$ cat config.mk
export PLATFORM = ihp-sg13g2
export DESIGN_NAME = trng_entropy_sampler
export DESIGN_NICKNAME = d
export VERILOG_FILES = /design/src/rtl/trng_pkg.sv /design/src/rtl/sync_2ff.sv /design/src/rtl/trng_vn_debias.sv /design/src/rtl/trng_entropy_sampler.sv
export SDC_FILE = /design/constraint.sdc
export NUM_CORES = 1
export LEC_CHECK = 0
export BUFFER_PORTS_ARGS = -buffer_cell sg13g2_buf_2
export CORE_MARGIN = 24
export CORE_UTILIZATION = 53
export DETAILED_ROUTE_END_ITERATION = 8
export PLACE_DENSITY = 0.84
export REMOVE_ABC_BUFFERS = 1
export SYNTH_ARGS = -nofsm -noshare
export SYNTH_HDL_FRONTEND = slang
export SYNTH_SLANG_ARGS = --single-unit
export TNS_END_PERCENT = 1
$ cat constraint.sdc
create_clock -name clk -period 1.3 [get_ports clk]
set_input_delay 0.065 -clock clk [delete_from_list [all_inputs] [get_ports clk]]
set_output_delay 0.065 -clock clk [all_outputs]
set_load 0.005 [all_outputs]
$ cat src/rtl/trng_pkg.sv
// Shared defaults and types for the TRNG entropy sampler.
// No logic here; latency and backpressure are defined by the modules that import it.
package trng_pkg;

  localparam int TRNG_WORD_W     = 32;
  localparam int TRNG_SAMPLE_DIV = 16;
  localparam int TRNG_REP_LIMIT  = 32;

  typedef enum logic {
    VN_FIRST  = 1'b0,
    VN_SECOND = 1'b1
  } vn_state_e;

endpackage

$ cat src/rtl/sync_2ff.sv
// Two-flop synchroniser for a single asynchronous bit.
// Latency: 2 clk edges; no backpressure.
module sync_2ff (
  input  logic clk,
  input  logic reset_n,
  input  logic d,
  output logic q
);

  logic meta;

  always_ff @(posedge clk or negedge reset_n) begin
    if (!reset_n) begin
      meta <= 1'b0;
      q    <= 1'b0;
    end else begin
      meta <= d;
      q    <= meta;
    end
  end

endmodule

$ cat src/rtl/trng_vn_debias.sv
// Von Neumann pair debiaser (01 -> 0, 10 -> 1, 00/11 dropped); passes raw bits when en=0.
// Latency: acceptance is combinational on the strobe of the second bit of a pair; no backpressure.
module trng_vn_debias
  import trng_pkg::*;
(
  input  logic clk,
  input  logic reset_n,
  input  logic clr,
  input  logic en,
  input  logic strobe,
  input  logic samp_bit,
  output logic acc_valid,
  output logic acc_bit
);

  vn_state_e state;
  logic      first_bit;

  always_ff @(posedge clk or negedge reset_n) begin
    if (!reset_n) begin
      state     <= VN_FIRST;
      first_bit <= 1'b0;
    end else if (clr || !en) begin
      state <= VN_FIRST;
    end else if (strobe) begin
      if (state == VN_FIRST) begin
        first_bit <= samp_bit;
        state     <= VN_SECOND;
      end else begin
        state <= VN_FIRST;
      end
    end
  end

  // The first bit of an unequal pair is exactly the accepted value.
  assign acc_valid = en ? (strobe && !clr && (state == VN_SECOND) && (first_bit != samp_bit))
                        : strobe;
  assign acc_bit   = en ? first_bit : samp_bit;

endmodule

$ cat src/rtl/trng_entropy_sampler.sv
// Samples a synchronised ring-oscillator bit, health-tests it, optionally debiases, packs WIDTH-bit words.
// Latency: word valid one edge after its last bit; ready_i low holds data_o, a full pipeline drops bits and flags overflow.
module trng_entropy_sampler
  import trng_pkg::*;
#(
  parameter int WIDTH      = TRNG_WORD_W,
  parameter int SAMPLE_DIV = TRNG_SAMPLE_DIV,
  parameter int REP_LIMIT  = TRNG_REP_LIMIT
) (
  input  logic             clk,
  input  logic             reset_n,
  input  logic             enable_i,
  input  logic             debias_en_i,
  input  logic             entropy_i,
  output logic [WIDTH-1:0] data_o,
  output logic             valid_o,
  input  logic             ready_i,
  output logic             health_fail_o,
  input  logic             health_clr_i,
  output logic             overflow_o
);

  localparam int CNT_W  = (SAMPLE_DIV > 1) ? $clog2(SAMPLE_DIV) : 1;
  localparam int BCNT_W = $clog2(WIDTH + 1);
  localparam int RUN_W  = $clog2(REP_LIMIT + 1);

  localparam logic [CNT_W-1:0]  DIV_LAST  = CNT_W'(SAMPLE_DIV - 1);
  localparam logic [BCNT_W-1:0] BITS_FULL = BCNT_W'(WIDTH);
  localparam logic [RUN_W-1:0]  RUN_MAX   = RUN_W'(REP_LIMIT);

  logic              s;
  logic [CNT_W-1:0]  div_cnt;
  logic              strobe;
  logic [RUN_W-1:0]  run;
  logic              prev_s;
  logic              debias_q;
  logic              vn_clr;
  logic              acc_valid;
  logic              acc_bit;
  logic [WIDTH-1:0]  acc;
  logic [BCNT_W-1:0] bit_cnt;
  logic              full;
  logic              out_free;
  logic              xfer;

  sync_2ff u_sync (
    .clk     (clk),
    .reset_n (reset_n),
    .d       (entropy_i),
    .q       (s)
  );

  assign strobe = enable_i && (div_cnt == DIV_LAST);

  always_ff @(posedge clk or negedge reset_n) begin
    if (!reset_n) begin
      div_cnt <= '0;
    end else if (!enable_i || strobe) begin
      div_cnt <= '0;
    end else begin
      div_cnt <= div_cnt + 1'b1;
    end
  end

  // A zero run means no previous sample since enable, so the first strobe starts a fresh run.
  always_ff @(posedge clk or negedge reset_n) begin
    if (!reset_n) begin
      run           <= '0;
      prev_s        <= 1'b0;
      health_fail_o <= 1'b0;
    end else begin
      if (!enable_i) begin
        run <= '0;
      end else if (strobe) begin
        prev_s <= s;
        if ((run != '0) && (s == prev_s)) begin
          if (run != RUN_MAX) run <= run + 1'b1;
        end else begin
          run <= RUN_W'(1);
        end
      end
      health_fail_o <= (run == RUN_MAX) || (health_fail_o && !health_clr_i);
    end
  end

  always_ff @(posedge clk or negedge reset_n) begin
    if (!reset_n) debias_q <= 1'b0;
    else          debias_q <= debias_en_i;
  end

  assign vn_clr = !enable_i || (debias_en_i != debias_q);

  trng_vn_debias u_vn (
    .clk       (clk),
    .reset_n   (reset_n),
    .clr       (vn_clr),
    .en        (debias_en_i),
    .strobe    (strobe),
    .samp_bit  (s),
    .acc_valid (acc_valid),
    .acc_bit   (acc_bit)
  );

  assign full     = (bit_cnt == BITS_FULL);
  assign out_free = !valid_o || ready_i;
  assign xfer     = full && out_free;

  // A bit arriving on the transfer cycle starts the next word instead of being dropped.
  always_ff @(posedge clk or negedge reset_n) begin
    if (!reset_n) begin
      acc        <= '0;
      bit_cnt    <= '0;
      data_o     <= '0;
      valid_o    <= 1'b0;
      overflow_o <= 1'b0;
    end else begin
      if (xfer) begin
        data_o  <= acc;
        valid_o <= 1'b1;
      end else if (ready_i) begin
        valid_o <= 1'b0;
      end

      if (!enable_i) begin
        bit_cnt <= '0;
      end else if (xfer) begin
        bit_cnt <= BCNT_W'(acc_valid);
      end else if (acc_valid && !full) begin
        bit_cnt <= bit_cnt + 1'b1;
      end

      if (acc_valid && (!full || xfer)) begin
        acc <= {acc[WIDTH-2:0], acc_bit};
      end

      overflow_o <= (acc_valid && full && !out_free) || (overflow_o && !health_clr_i);
    end
  end

endmodule

== Yosys cells after proc, flatten, opt, wreduce, memory -nomap -nowiden ==
Index checks and enable logic that the tools add are counted.

* Bits in registers: 89
* Output and inout port bits: 35

* Add/subtract/negate cells: 3
* Equality and inequality tests: 10
* Multiplexer cells: 15
* Bitwise operators: 2
* Reductions and logical operators: 32

{| class="wikitable"
|+ Operator list
! cell !! number
|-
| $mux W6 || 7
|-
| $add A6 B1 Y6 const B || 2
|-
| $eq A6 B6 Y1 const B || 2
|-
| $logic_and A1 B1 Y1 || 12
|-
| $logic_not A1 Y1 || 7
|-
| $logic_or A1 B1 Y1 || 7
|-
| $mux W1 || 7
|-
| $ne A6 B6 Y1 const B || 1
|-
| $reduce_bool A6 Y1 || 1
|-
| $add A4 B1 Y4 const B || 1
|-
| $eq A4 B4 Y1 const B || 1
|-
| $mux W4 || 1
|-
| $reduce_and A2 Y1 || 2
|-
| $reduce_bool A2 Y1 || 2
|-
| $ne A3 B1 Y1 const B || 1
|-
| $ne A3 B2 Y1 const B || 1
|-
| $reduce_and A3 Y1 || 1
|-
| $ne A1 B1 Y1 || 2
|-
| $ne A2 B1 Y1 const B || 1
|-
| $not A1 Y1 || 2
|-
| $eq A1 B1 Y1 || 1
|}

== Longest topological paths before layout ==
Gate-level depths: netlist of run 1.

* Depth in word-level cells: 11
* Mapped depth: 8
* Depth with buffers taken out: 5

== Modules after synthesis ==
From an unflattened synthesis of run 1, not the netlist that was laid out.

* Cell total of the unflattened synthesis: 260
* Area total of the unflattened synthesis: 6709.6 µm²

{| class="wikitable"
|+ Modules (own cells, without submodules)
! module !! instances !! cells an instance !! area each (µm²)
|-
| trng_entropy_sampler || 1 || 246 || 6384.8
|-
| trng_vn_debias || 1 || 12 || 226.8
|-
| sync_2ff || 1 || 2 || 98.0
|}

== Worst setup path before layout of run 1 ==
OpenSTA, ideal clock, no wires.

* Kind: register -> register
* Start: reg div_cnt[1]
* End: reg acc[10]
* Library setup time: 0.118 ns
* Arrival time: 1.064 ns
* Required time: 1.182 ns
* Slack: 0.118 ns
* Cell stages (with the launch flop): 9
* Period minus slack after synthesis: 1.182 ns
* Cell sequence: dfrbpq_1 -> and4_1 -> buf_2 -> nand2_1 -> nand2b_2 -> nand2b_2 -> buf_8 -> buf_16 -> mux2_1

* Cells in the longest elaborated chain, start to end: 7

{| class="wikitable"
|+ Ends and longest elaborated chain
! item !! line !! text
|-
| start, declared || trng_entropy_sampler.sv:32 || <nowiki>logic [CNT_W-1:0] div_cnt;</nowiki>
|-
| start signal, assigned || trng_entropy_sampler.sv:61 || <nowiki>div_cnt <= div_cnt + 1'b1;</nowiki>
|-
| $eq A4 B4 Y1 (*) || trng_entropy_sampler.sv:53 || <nowiki>assign strobe = enable_i && (div_cnt == DIV_LAST);</nowiki>
|-
| $logic_and A1 B1 Y1 (*) || trng_entropy_sampler.sv:53 ||
|-
| $logic_and A1 B1 Y1 (3 in a row) || trng_vn_debias.sv:36 || <nowiki>assign acc_valid = en ? (strobe && !clr && (state == VN_SECOND) && (first_bit != samp_bit))</nowiki>
|-
| $mux W1 (*) || trng_vn_debias.sv:36 ||
|-
| $logic_and A1 B1 Y1 (*) || trng_entropy_sampler.sv:132 || <nowiki>if (acc_valid && (!full || xfer)) begin</nowiki>
|-
| end signal, assigned || trng_entropy_sampler.sv:133 || <nowiki>acc <= {acc[WIDTH-2:0], acc_bit};</nowiki>
|-
| end, declared || trng_entropy_sampler.sv:40 || <nowiki>logic [WIDTH-1:0] acc;</nowiki>
|}

Every way passes the cells marked *; elsewhere a longest branch is shown, timed or not.
A chain may end at the register's enable or synchronous reset.

== Worst setup path after layout of run 1 ==
* Start: reg div_cnt[2]
* End: reg acc[21]

Same word-level chain as after synthesis.

==> results.txt, run 1 <==
RSZ-0062 raised after global routing: true
RR Endpoint: acc[21]$_DFFE_PN0P_
Worst Setup Slack, final: 58.6 ps
Yosys reg bits: 89
P&R area growth vs syn: 15.0%
maximum VDD drop: 7.92 mV
worst min path class: primary input to flop
most frequent cell on the critical path: nand2b_2
GRT Resource Usage Total: 0.0525
n_diodes: 0
routed vias/inst: 6.12
Worst-Margin Slew: 229 ps
critical path fanouts, max: 8
Critical Path Source: div_cnt[2]$_DFF_PN0_
launching point of the worst reg2reg path: div_cnt[2]$_DFF_PN0_
Post-Layout Inst Area: 7780 µm²
first-pass detailed-route iteration total: 4
Primary FF master, synth: dfrbpq_1
number of remaining DRC errors: 0
Critical Path AT: 1460 ps
Period minus WS final: 1240 ps
WS Path Type: flop to flop
n_taps: 0
Worst-path clk slew: 30 ps
Mapped Cells: 262
LEAKAGE: 345 nW
final net count: 361
Pwr per Cell Area: 696 nW/µm²
DR iter-0 viols: 105
area of the multi-input gates: 2190 µm²
simple-gate share of the synthesized area: 0.0874
Req. time, crit path: 1520 ps
area post-placement: 7190 µm²
max-fanout violation count: 1
worst path bufs/invs: 1
Max Buffers Root-to-Sink: 2
CTS H-tree lvls: 4
Worst setup SP type: flop
CTS Buf Count: 17
register area: 4360 µm²
Detail Route Antenna Nets: 0
vias: 2196
FMAX: 0.806 GHz
Yosys cell types: 26
routed wire length: 9440 µm
CP delay by family, top: simple AND/OR/NAND/NOR gates
Setup violations, final: 0
R2R cell count: 6
WL/cell: 26.3 µm
antenna violations before repair: 0
fin. max-slew vios: 0
dpl hpwl: 7220 µm
max capacitance violation total: 0
Slowest-stage cell, CP: dfrbpq_1
Metal4 WL post-DR: 104 µm
global-route wire length before repair: 15300 µm
Synth Warn #: 1
Mean Syn Cell Area: 25.8 µm²
Hold Violations, Final: 0
total number of cells along the worst setup path: 6
buffers added on ports: 41
CTS Root Cell: buf_4
mux share of post-synthesis cell area: 0.185
largest family of logic cells by synthesized area: multiplexers
core area: 12400 µm²
Seq/Total Area, Yosys: 0.645
crit path cell chain: and4_1, nand2_1, nand2b_2, nand2b_2, buf_2, mux2_1
mapped cell area: 6760 µm²
Die Span X: 161 µm
I/O pin count: 42
XOR/XNOR Fraction of Synth Area: 0.0215
Die Span Y: 161 µm
latest clock arrival within the worst-skew pair: 340 ps
CTS tree: built
Metal3 WL: 4330 µm
Initial Utilization: 0.547
clk sinks: 89
Compound-Gate Fraction of Synth Area: 0.0260
fill count: 556
CP endpoint kind: flop
status: finished, violations left
worst reg2reg setup slack: 60 ps
Remaining Overflow, GRT: 0
GP Congestion: 0.503
share of layout cells above drive strength 1: 0.206
slew margin rel.: 0.909
largest net degree at the start of global routing: 17
failing checks: max-fanout violations
wire length on Metal2: 5000 µm
Min Hold Slack: 190 ps
total die area: 25900 µm²
Fin Setup TNS: 0 ps
row count: 29
vias in the first global route: 2374
Layout Skew: 3.71 ps
final period utilization: 0.955
crit-path max cell delay: 220 ps
CP endpoint: acc[21]$_DFFE_PN0P_
Setup Slack @ Placement: -16.1 ps
-- logic make-up after synthesis --
| family | after synthesis |
|---|---|
| AOI/OAI and AO/OA | 19 |
| muxes | 69 |
| DFF | 89 |
| xor gates and xnor gates | 10 |
| and+or+nand+nor | 63 |
| buffers and inverters | 12 |
-- how the worst min path moves through the flow --
stage | from | to | depth (start not counted)
3_3_place_gp | entropy_i | u_sync.meta$_DFF_PN0_ | 1
6_report | entropy_i | u_sync.meta$_DFF_PN0_ | 2
5_1_grt | entropy_i | u_sync.meta$_DFF_PN0_ | 2
3_5_place_dp | entropy_i | u_sync.meta$_DFF_PN0_ | 1
2_1_floorplan | debias_en_i | debias_q$_DFF_PN0_ | 0
4_1_cts | entropy_i | u_sync.meta$_DFF_PN0_ | 2
-- state kept, by name, summed over array words and instances, names as in the netlist, 4 cells and up --
register,count
div_cnt,4
bit_cnt,6
data_o,32
run,6
acc,32
-- report_power, final --
group	switching, W	internal (W)	total, W
Combinational	0.0000571	0.0000373	0.0000944
Clock	0.000659	0.000944	0.00160
Sequential	0.00000721	0.00371	0.00372
Total	0.000723	0.00469	0.00541
-- worst reg2reg max path, stage delays in order (launching register included) --
cell and delay [ps]:
dfrbpq_1 220, and4_1 180, nand2_1 80, nand2b_2 130, nand2b_2 210, buf_2 160, mux2_1 140
-- area by class of cell --
cell class,instances,share of cell area
clock buffers,17,0.0504
clock inverters,7,0.00490
inverters,1,0.000700
multi-input cells,161,0.282
flip-flops and latches,89,0.561
repair buffers,84,0.102
-- per-layer routing --
metal   up-vias  global-route usage  part of all wire
Metal1     1186                   -                 -
Metal2      984               0.132              0.53
Metal3       26              0.0836              0.46
Metal4        0                   0             0.011
Metal5        -                   0                 0
-- cells in the mapped netlist, drive strengths merged (2+ instances only) --
cell type  instances  area [µm²]
nor4               3        32.7
nand2b            10         102
mux2              69        1250
and4               2        29.0
o21ai             15         136
nor3               4        36.3
dfrbpq            89        4360
nand4              5        54.4
buf               11         234
xnor2              9         131
nand3              7        63.5
nor2               5        36.3
a21oi              3        27.2
and2              11        99.8
nand2              8        58.1
nor2b              5        45.4
-- repair_timing --
action                                 CTS  global route
setup buffers                            0             0
pin swaps                                0             2
setup endpoints to repair               23            38
gates resized for setup                  1             9
endpoints found under the hold margin    8             0
hold buffers                             6             0
-- stage by stage --
| step | power (W) | std cells | utilization |
|---|---|---|---|
| 2_1_floorplan | 0.00378 | 251 | - |
| 3_3_place_gp | 0.00384 | 329 | 0.581 |
| 3_5_place_dp | 0.00384 | 329 | 0.581 |
| 4_1_cts | 0.00544 | 359 | 0.625 |
| 5_1_grt | 0.00557 | 359 | 0.629 |
| 6_report | 0.00541 | 359 | 0.629 |
-- cell usage in the layout (no fill, tap or decap), drive strengths merged, types with 4 or more instances in the layout --
cell type and n:
nor2 5, dlygate4sd3 6, mux2 69, nor3 4
o21ai 15, nand2 8, xnor2 9, nand4 5
nand2b 10, buf 95, dfrbpq 89, nand3 7
nor2b 5, and2 11, inv 8
(Power assumes the default switching activity.)
==> run 2: changes to the inputs <==
CAP_MARGIN = 25   (was default)
CORE_MARGIN = 22   (was 24)
==> run 2 against run 1 <==
The run still ends with max-fanout violations unresolved. Wire length fell by 3.6%. Die area fell by 4.9%. Clock skew barely moved. Critical path depth did not move. Clock power barely moved. Sequential cell count did not move. Count of clock-buffer cells in the layout did not move. Utilization rose by 0.12 points.
==> results.txt, run 2 (synthesis results as in run 1) <==
status: finished, violations left
failing checks: max-fanout violations
Top Registers: acc (32), data_o (32)
vias in the first global route: 2353
Setup violations, final: 0
slew margin rel.: 0.903
R2R cell count: 6
fill count: 573
CTS H-tree lvls: 4
crit-path max cell delay: 210 ps
antenna violations before repair: 0
fin. max-slew vios: 0
CP delay by family, top: simple AND/OR/NAND/NOR gates
Flop pwr share: 0.688
Hold Path Depth: 0
commonest non-fill, non-tap cell in the layout: dfrbpq_1
combinational power share: 0.018
number of remaining DRC errors: 0
Pint: 0.00469 W
total die area: 24600 µm²
sw frac: 0.131
FMAX: 0.823 GHz
share of layout cells above drive strength 1: 0.206
buffers added on ports: 41
Critical Path AT: 1430 ps
Max Buffers Root-to-Sink: 2
Placed Cells: 329
Min Hold Slack: 196 ps
final net count: 362
routed vias/inst: 6.06
Pwr per Cell Area: 694 nW/µm²
max capacitance violation total: 0
Period minus WS final: 1220 ps
Net Switching: 0.000709 W
Remaining Overflow, GRT: 0
Worst-path clk slew: 40 ps
CTS Buf Count: 17
WL/cell: 25.3 µm
clk sinks: 89
GRT Resource Usage Total: 0.0529
Req. time, crit path: 1510 ps
Layout Skew: 3.69 ps
most frequent cells in the layout: dfrbpq_1 (86), mux2_1 (69), buf_2 (46), buf_1 (27), buf_8 (19)
CP endpoint kind: flop
global-route wire length before repair: 14600 µm
dpl hpwl: 6940 µm
P&R area growth vs syn: 15.2%
final std cells w/o fill: 360
WS Path Type: flop to flop
DR iter-0 viols: 88
n_taps: 0
latest clock arrival within the worst-skew pair: 330 ps
Hold Violations, Final: 0
maximum VDD drop: 6.76 mV
largest net degree at the start of global routing: 17
CTS Root Cell: buf_4
final period utilization: 0.935
Worst setup SP type: flop
RSZ-0062 raised after global routing: false
I/O pin count: 42
first-pass detailed-route iteration total: 4
Worst-Margin Slew: 244 ps
total number of cells along the worst setup path: 6
LEAKAGE: 342 nW
worst path bufs/invs: 1
Initial Utilization: 0.547
vias: 2183
worst reg2reg setup slack: 80 ps
Slowest-stage cell, CP: dfrbpq_1
crit path cell chain: nor4_1, nand2_1, or2_1, nand2b_2, buf_1, mux2_1
core area: 12400 µm²
Detail Route Antenna Nets: 0
clock share of power: 0.294
worst min path class: flop to flop
GP Congestion: 0.497
critical path fanouts, max: 6
row count: 29
Die Span X: 157 µm
max-fanout violation count: 1
CTS tree: built
routed wire length: 9090 µm
Die Span Y: 157 µm
n_diodes: 0
run 2: stage by stage:
stage | utilization | cell area (µm²) | total power [W] | worst slack, ps | setup TNS, ps
after floorplan | - | 6530 | 0.00378 | -776 | -28330
after global placement | 0.585 | 7240 | 0.00384 | 93.0 | 0
after detailed placement | 0.585 | 7240 | 0.00384 | 42.6 | 0
after CTS | 0.628 | 7760 | 0.00544 | 28.0 | 0
after global routing | 0.630 | 7790 | 0.00554 | 15.0 | 0
final | 0.630 | 7790 | 0.00540 | 84.3 | 0
run 2: worst paths after layout:
kind / to / start
max in group asynchronous: acc[13]$_DFFE_PN0P_ / reset_n
min in group asynchronous: div_cnt[1]$_DFF_PN0_ / reset_n
setup / recovery: acc[1]$_DFFE_PN0P_ / bit_cnt[0]$_DFFE_PN0P_
setup reg to reg: acc[1]$_DFFE_PN0P_ / bit_cnt[0]$_DFFE_PN0P_
hold reg to reg: u_sync.q$_DFF_PN0_ / u_sync.meta$_DFF_PN0_
hold / removal: u_sync.q$_DFF_PN0_ / u_sync.meta$_DFF_PN0_
run 2: layer usage:
metal / vias to the layer above / track usage / wire, µm / part of all wire
Metal3: 25 / 0.0874 / 4160 / 0.46
Metal2: 973 / 0.128 / 4820 / 0.53
Metal4: 0 / 0.00133 / 120 / 0.013
Metal1: 1185 / - / - / -
Metal5: - / 0 / 0 / 0
run 2: timing repair:
item                       in CTS  in global routing
setup buffers                   0                  1
setup endpoints to repair       0                 30
hold buffers                    6                  0
hold endpoints to repair       11                  0
resized for setup               0                  6
run 2: cell type report:
type                            count  area [µm²]  share of cell area
Sequential cell                    89        4370               0.560
Timing Repair Buffer               85         826               0.106
Clock inverter                      7        38.1             0.00489
Multi-Input combinational cell    161        2160               0.278
Clock buffer                       17         392              0.0503
Inverter                            1        5.44            0.000699
run 2: worst reg2reg max path: stages (launching register included):
cell and delay (ps):
dfrbpq_1 210, nor4_1 210, nand2_1 100, or2_1 140
nand2b_2 50, buf_1 180, mux2_1 210
run 2: power groups by stage:
stage | logic [W] | clock network, W | registers [W]
5_1_grt | 0.000107 | 0.00172 | 0.00372
2_1_floorplan | 0.0000191 | 0 | 0.00376
3_3_place_gp | 0.0000839 | 0 | 0.00375
3_5_place_dp | 0.0000863 | 0 | 0.00376
6_report | 0.0000974 | 0.00159 | 0.00372
4_1_cts | 0.0000979 | 0.00163 | 0.00372
==> run 3: changes to the inputs <==
CORE_ASPECT_RATIO = 1.5   (was default)
==> run 3 against run 2 <==
First-iteration DRC count grew 22%. The flow still finishes with violations (max-fanout violations). Combinational power shrank 4.0%. Clock skew grew 0.80 ps. Die area grew 0.83%.
==> results.txt, run 3 (synthesis results as in run 1) <==
sw frac: 0.132
CP endpoint kind: flop
share of layout cells above drive strength 1: 0.193
Period minus WS final: 1220 ps
final net count: 365
Setup Slack @ Placement: 48.3 ps
slew margin rel.: 0.911
CTS tree: built
routed wire length: 9590 µm
Layout Skew: 4.49 ps
Slowest-stage cell, CP: dfrbpq_1
Worst-Margin Slew: 223 ps
Remaining Overflow, GRT: 0
routed vias/inst: 5.93
max-fanout violation count: 1
total die area: 24800 µm²
Worst Setup Slack, final: 79.9 ps
P&R area growth vs syn: 15.1%
CTS Buf Count: 17
Worst-path clk slew: 40 ps
first-pass detailed-route iteration total: 4
Die Span X: 136 µm
grt Metal2 use: 0.149
Initial Utilization: 0.539
Hold Violations, Final: 0
Metal4 Use GR: 0
I/O pin count: 42
Req. time, crit path: 1500 ps
GR peak layer: Metal2
Flop pwr share: 0.688
commonest non-fill, non-tap cell in the layout: dfrbpq_1
worst min path class: primary input to flop
WS Path Type: flop to flop
Critical Path AT: 1420 ps
antenna violations before repair: 0
vias: 2153
maximum VDD drop: 2.92 mV
latest clock arrival within the worst-skew pair: 330 ps
Top Registers: acc (32), data_o (32)
most frequent cells in the layout: dfrbpq_1 (89), mux2_1 (69), buf_2 (45), buf_1 (33), buf_8 (16)
final period utilization: 0.939
Pint: 0.00469 W
crit path cell chain: nor4_2, nand3b_1, o21ai_1, buf_1, o21ai_1, o21ai_1
clk sinks: 89
LEAKAGE: 350 nW
Detail Route Antenna Nets: 0
CTS Root Cell: buf_4
n_taps: 0
clock share of power: 0.295
buffers added on ports: 41
crit-path max cell delay: 220 ps
core area: 12500 µm²
Net Switching: 0.000715 W
row count: 36
Setup violations, final: 0
Max Buffers Root-to-Sink: 2
dpl hpwl: 7240 µm
Pwr per Cell Area: 694 nW/µm²
largest net degree at the start of global routing: 17
GRT Resource Usage Total: 0.0559
global-route wire length before repair: 15200 µm
GP Congestion: 0.491
Worst setup SP type: flop
max capacitance violation total: 0
vias in the first global route: 2302
WL/cell: 26.4 µm
CTS H-tree lvls: 4
fin. max-slew vios: 0
Core Util, Final: 0.621
Die Span Y: 182 µm
number of remaining DRC errors: 0
most frequent cell on the critical path: o21ai_1
failing checks: max-fanout violations
GRT Metal3 Usage: 0.0820
FMAX: 0.820 GHz
n_diodes: 0
status: finished, violations left
critical path fanouts, max: 5
combinational power share: 0.017
DR iter-0 viols: 107
run 3: cell types whose count changed in the layout (fill, tap and decap cells not counted):
cell	change
dfrbpq_1	+3
nor4_1	-2
buf_8	-3
nor4_2	+2
buf_4	+1
buf_2	-1
buf_1	+6
dfrbpq_2	-3
run 3: timing repair:
action                                  CTS  global route
resized for setup                         0             6
endpoints found under the setup margin    0            55
setup buffers                             0             3
hold endpoints to repair                 11             0
hold buffers                              6             0
run 3: per-layer routing:
| layer | wire [µm] | vias to the layer above |
|---|---|---|
| Metal5 | 0 | - |
| Metal4 | 107 | 0 |
| Metal3 | 3800 | 26 |
| Metal2 | 5690 | 927 |
| Metal1 | - | 1200 |
run 3: path summary, 6_finish.rpt:
check,slack [ps],endpoint,cells after the start,from
worst max-delay path,80,run[1]$_DFFE_PN0P_,6,run[1]$_DFFE_PN0P_
worst min-delay path,190,u_sync.meta$_DFF_PN0_,2,entropy_i
worst max register to register,80,run[1]$_DFFE_PN0P_,6,run[1]$_DFFE_PN0P_
worst min register to register,200,u_sync.q$_DFF_PN0_,0,u_sync.meta$_DFF_PN0_
max in group asynchronous,500,data_o[22]$_DFFE_PN0P_,4,reset_n
min in group asynchronous,300,div_cnt[1]$_DFF_PN0_,2,reset_n
run 3: cell type report:
| class | instances | area [µm²] |
|---|---|---|
| Clock buffer | 17 | 392 |
| Clock inverter | 7 | 38.1 |
| Multi-Input combinational cell | 161 | 2190 |
| Fill cell | 598 | 4760 |
| Timing Repair Buffer | 88 | 804 |
| Sequential cell | 89 | 4360 |
| Inverter | 1 | 5.44 |
run 3: stage by stage:
step | instance area, µm² | hold WS [ps] | cells | power (W) | TNS, ps
after floorplan | 6530 | 97.2 | 251 | 0.00378 | -28330
after global placement | 7190 | 156 | 330 | 0.00384 | 0
after detailed placement | 7190 | 157 | 330 | 0.00384 | 0
after CTS | 7720 | 180 | 360 | 0.00543 | 0
after global routing | 7790 | 162 | 363 | 0.00554 | -3.61
final | 7790 | 191 | 363 | 0.00540 | 0
run 3: worst max-delay path: cells and delay by family (launching register included):
kind	cells	cell delay, ps
AOI/OAI and AO/OA	3	350
buffers and inverters	1	170
DFF	1	220
and+or+nand+nor	2	360
run 3: power by group through the flow:
stage	Clock, W	Combinational, W	Sequential, W
6_report	0.00159	0.0000935	0.00372
5_1_grt	0.00173	0.000102	0.00371
4_1_cts	0.00162	0.0000938	0.00372
3_5_place_dp	0	0.0000826	0.00376
3_3_place_gp	0	0.0000808	0.00375
2_1_floorplan	0	0.0000191	0.00376
